$ cat config.mk
export PLATFORM = asap7
export DESIGN_NAME = la_clkgate_ctrl
export DESIGN_NICKNAME = d
export VERILOG_FILES = /design/src/rtl/la_clkgate_ctrl.sv
export SDC_FILE = /design/constraint.sdc
export NUM_CORES = 1
export LEC_CHECK = 0
export ABC_AREA = 1
export BUFFER_PORTS_ARGS = -buffer_cell BUFx2_ASAP7_75t_R
export CORE_MARGIN = 1
export CORE_UTILIZATION = 47
export CORNER = WC
export CTS_CLUSTER_SIZE = 40
export DETAILED_ROUTE_END_ITERATION = 6
export GPL_TIMING_DRIVEN = 1
export PLACE_DENSITY = 0.77
export SLEW_MARGIN = 20
export SYNTH_ARGS = -nofsm -noshare
export SYNTH_HDL_FRONTEND = slang
export SYNTH_SLANG_ARGS = --single-unit
$ cat constraint.sdc
# times in ps, capacitances in fF
create_clock -name clk -period 280 [get_ports clk]
set_clock_uncertainty 5 [all_clocks]
set_input_delay 28 -clock clk [delete_from_list [all_inputs] [get_ports clk]]
set_output_delay 28 -clock clk [all_outputs]
set_load 1 [all_outputs]
$ cat src/rtl/la_clkgate_ctrl.sv
// Clock-gate controller: collects per-requester clock requests and sequences a
// downstream gate enable through OFF -> WAKE -> ON -> HOLD with fixed settle and linger times.
module la_clkgate_ctrl #(
    parameter int    N    = 4,
    parameter int    WAKE = 2,
    parameter int    HOLD = 8,
    parameter string PROP = "DEFAULT"
) (
    input  logic         clk,
    input  logic         nreset,
    input  logic [N-1:0] req,
    input  logic         force_on,
    output logic [N-1:0] ack,
    output logic         en,
    output logic         active
);

    localparam int MAXC = (WAKE > HOLD) ? WAKE : HOLD;
    localparam int CW   = (MAXC > 1) ? $clog2(MAXC) : 1;

    localparam logic [CW-1:0] WAKE_LOAD = CW'(WAKE - 1);
    localparam logic [CW-1:0] HOLD_LOAD = CW'(HOLD - 1);

    typedef enum logic [1:0] {
        S_OFF  = 2'b00,
        S_WAKE = 2'b01,
        S_ON   = 2'b10,
        S_HOLD = 2'b11
    } state_t;

    state_t        state, state_n;
    logic [CW-1:0] cnt, cnt_n;
    logic          any;

    assign any = (|req) | force_on;

    // NOTE: every variable gets a default before the case so no path infers a latch.
    always_comb begin
        state_n = state;
        cnt_n   = cnt;
        case (state)
            S_OFF: begin
                if (any) begin
                    state_n = S_WAKE;
                    cnt_n   = WAKE_LOAD;
                end
            end
            S_WAKE: begin
                // Requests are ignored here so the settle time is never cut short.
                if (cnt == '0) state_n = S_ON;
                else           cnt_n   = cnt - 1'b1;
            end
            S_ON: begin
                if (!any) begin
                    state_n = S_HOLD;
                    cnt_n   = HOLD_LOAD;
                end
            end
            S_HOLD: begin
                // A request wins over expiry and skips WAKE since the clock never stopped.
                if (any) begin
                    state_n = S_ON;
                    cnt_n   = '0;
                end else if (cnt == '0) begin
                    state_n = S_OFF;
                end else begin
                    cnt_n = cnt - 1'b1;
                end
            end
            default: begin
                state_n = S_OFF;
                cnt_n   = '0;
            end
        endcase
    end

    // NOTE: sequential state uses non-blocking assignments so all flops update together.
    always_ff @(posedge clk or negedge nreset) begin
        if (!nreset) begin
            state <= S_OFF;
            cnt   <= '0;
            en    <= 1'b0;
        end else begin
            state <= state_n;
            cnt   <= cnt_n;
            en    <= (state_n != S_OFF);
        end
    end

    assign active = (state == S_ON);
    assign ack    = req & {N{active}};

endmodule

==> out/summary.txt <==
Status -> complete, but fails checks
Failing checks -> setup timing
Area of the die -> 37.0 µm²
First-pass iteration count of the detailed router -> 2
Sw frac -> 35.7%
Die Span Y -> 6.08 µm
Worst VDD drop -> 1.74 mV
First-pass GRT wire length -> 270 µm
Die width -> 6.08 µm
Worst skew pair latency -> 53 ps
Core area -> 15.3 µm²
R2r setup slk -> -38 ps
Fin. Hold Viols -> 0
Post-Syn Area -> 7.83 µm²
Crit start category -> register
Cell variety after synth -> 18
DR vias -> 623
Row Count -> 14
Critical path's top delay family -> buffers and inverters
Worst-case clock buffer depth -> 2
Share of layout cells above drive strength 1 -> 52.6%
Buffers added on ports -> 12
Rel. slew slack -> 68.9%
Sequential cell area -> 2.27 µm²
Clk pwr share -> 24.1%
LEAKAGE -> 0.136 µW
Mapped Cells -> 59
CP bufs+invs -> 3
Synth warnings -> 1
Unrepaired setup endpoints after global routing -> yes
Area Overhead vs Synth -> 48.4%
TritonCTS buffer count -> 3
Crit path DAT -> 286 ps
Cell count along the critical path -> 5
Power per cell area -> 5450 nW/µm²
Worst-path fanout max -> 3
# IOs -> 13
Worst-Margin Slew -> 99.4 ps
Area of the multi-input gates -> 4.81 µm²
Vias per cell -> 4.98
MaxCap Viol Count -> 0
Critical path type -> reg2out
Number of fill cells -> 77
WL final -> 152 µm
Worst setup margin -> -38.6 ps
Gr usage total -> 6.19%
Max incr delay on CP -> 95 ps
Max Fclk -> 3.14 GHz
Period utilization -> 114%
Fin. max-slew vios -> 0
N_diodes -> 0
WL/cell -> 1.22 µm
GP Congestion -> 0.504
DR WL M4 -> 10 µm
CP dominant cell by count -> BUFx3
Synthesized flop and latch total -> 6
Part of the power in combinational logic -> 40.4%
Slowest cell on the critical path -> DFFASRHQNx1
Sequential share of the synthesized area -> 29.1%
Power, Total -> 63.3 µW
Clock sinks -> 6
Net switching power -> 22.6 µW
Antenna-violating nets left -> 0
HP Class -> in2async
M2 wire length -> 49 µm
Mean area per synthesized cell -> 0.133 µm²
# setup viols final -> 11
CTS tree -> built
DR iter-0 viols -> 7
Post-DP HPWL -> 126 µm
Largest net degree at the start of global routing -> 7
Worst-path clk slew -> 20 ps
Final nets -> 106
CP Cell Sequence -> BUFx3 > NAND2x2 > BUFx3 > NOR2x1 > BUFx3
Htree depth -> 1
DRC viols -> 0
Vias in the first global route -> 657
WP data required -> 247 ps
CP Capture Type -> output port
Power Internal -> 40.6 µW
Starting Density -> 51.1%
GRT overflow -> 0
Flop pwr share -> 35.5%
Min cycle time layout -> 319 ps
Final setup TNS -> -367 ps
M3 wire len -> 79 µm
Worst Reg-to-Reg Cells -> 6
Clock root buffer -> BUFx2
metrics by stage:
stage | area [µm²] | setup WS [ps] | instances | utilization [%] | hold slack [ps]
after CTS | 11.6 | -40.7 | 125 | 75.9 | 8.79
after global routing | 11.6 | -50.5 | 125 | 75.9 | 8.69
after detailed placement | 10.5 | -21.1 | 114 | 68.3 | 21.7
after floorplan | 8.05 | -37.4 | 64 | - | -5.25
after global placement | 10.5 | -15.5 | 114 | 68.3 | 21.6
final | 11.6 | -38.6 | 125 | 75.9 | 11.2
flip-flops by register name, summed over array words and instances (netlist names):
| name | cells |
|---|---|
| cnt | 3 |
| en | 1 |
| state | 2 |
logic make-up after synthesis:
group	share of synthesized area (%)
buffers and inverters	11.4
other	0.559
XOR/XNOR	2.05
AO/OA/AOI/OAI	19.4
flip-flops	29.1
AND/OR/NAND/NOR	37.6
worst register-to-register path: stages, from the launching register on:
cell	delay, ps
DFFASRHQNx1	95
BUFx2	42
BUFx3	35
INVx3	20
AND3x1	43
AOI21x1	20
OAI21x1	23
Yosys cell counts:
| cell | count | area (µm²) |
|---|---|---|
| NAND3x2 | 1 | 0.292 |
| TIEHIx1 | 1 | 0.0437 |
| BUFx6f | 1 | 0.146 |
| OAI21x1 | 6 | 0.700 |
| AND2x2 | 2 | 0.175 |
| NAND2x1 | 3 | 0.262 |
| INVx5 | 1 | 0.102 |
| AND3x1 | 3 | 0.262 |
| XOR2x2 | 1 | 0.160 |
| AOI21x1 | 7 | 0.816 |
| NAND2x2 | 4 | 0.583 |
| NAND3x1 | 2 | 0.321 |
| NOR2x1 | 3 | 0.262 |
| INVx1 | 8 | 0.350 |
| DFFASRHQNx1 | 6 | 2.27 |
| INVx2 | 5 | 0.292 |
| NOR3x1 | 4 | 0.642 |
| NOR2x2 | 1 | 0.146 |
path summary, 6_finish.rpt:
kind	start	endpoint
worst max-delay path	state[0]	ack[2]
worst min-delay path	nreset	en
worst max register to register	state[0]	cnt[2]
worst min register to register	cnt[0]	cnt[0]
max in group asynchronous	nreset	cnt[0]
min in group clk	req[3]	cnt[1]
per-layer routing:
layer  vias up  share of wire (%)  track usage (%)
M1         252                  -                -
M2         337                 32             10.7
M3          23                 52             12.9
M4          11                6.6             2.72
M5           0                7.9             4.13
M6           0                  0                0
M7           -                  0                0
power groups by stage:
stage / logic (µW) / clock network [µW] / registers [µW]
2_1_floorplan: 15.8 / 0 / 24.2
3_3_place_gp: 24.4 / 0 / 22.7
3_5_place_dp: 24.7 / 0 / 22.8
4_1_cts: 25.7 / 15.4 / 22.5
5_1_grt: 26.9 / 16.7 / 22.7
6_report: 25.6 / 15.3 / 22.5
cell usage in the layout, fill, tap and decap left out, drive strengths merged:
master      n
AOI21       7
DFFASRHQN   6
TIEHI       6
NAND3       3
INV        14
XOR2        1
NAND2       7
BUF        34
NOR3        4
AND3        3
NOR2        4
OAI21       6
AND2        2
what timing repair did:
item,in CTS,in global routing
gates resized for setup,10,0
hold buffers,2,0
pin swaps,5,2
setup endpoints to repair,11,11
setup buffers,6,0
hold endpoints to repair,6,0
layout make-up:
type / instances / area share [%]
inverter: 14 / 6.65
timing repair buffer: 31 / 21.2
multi-input combinational: 37 / 41.4
tie: 6 / 2.26
clock buffer: 3 / 1.88
tap: 28 / 7.03
sequential: 6 / 19.6
Power figures use the tool's default switching activity.
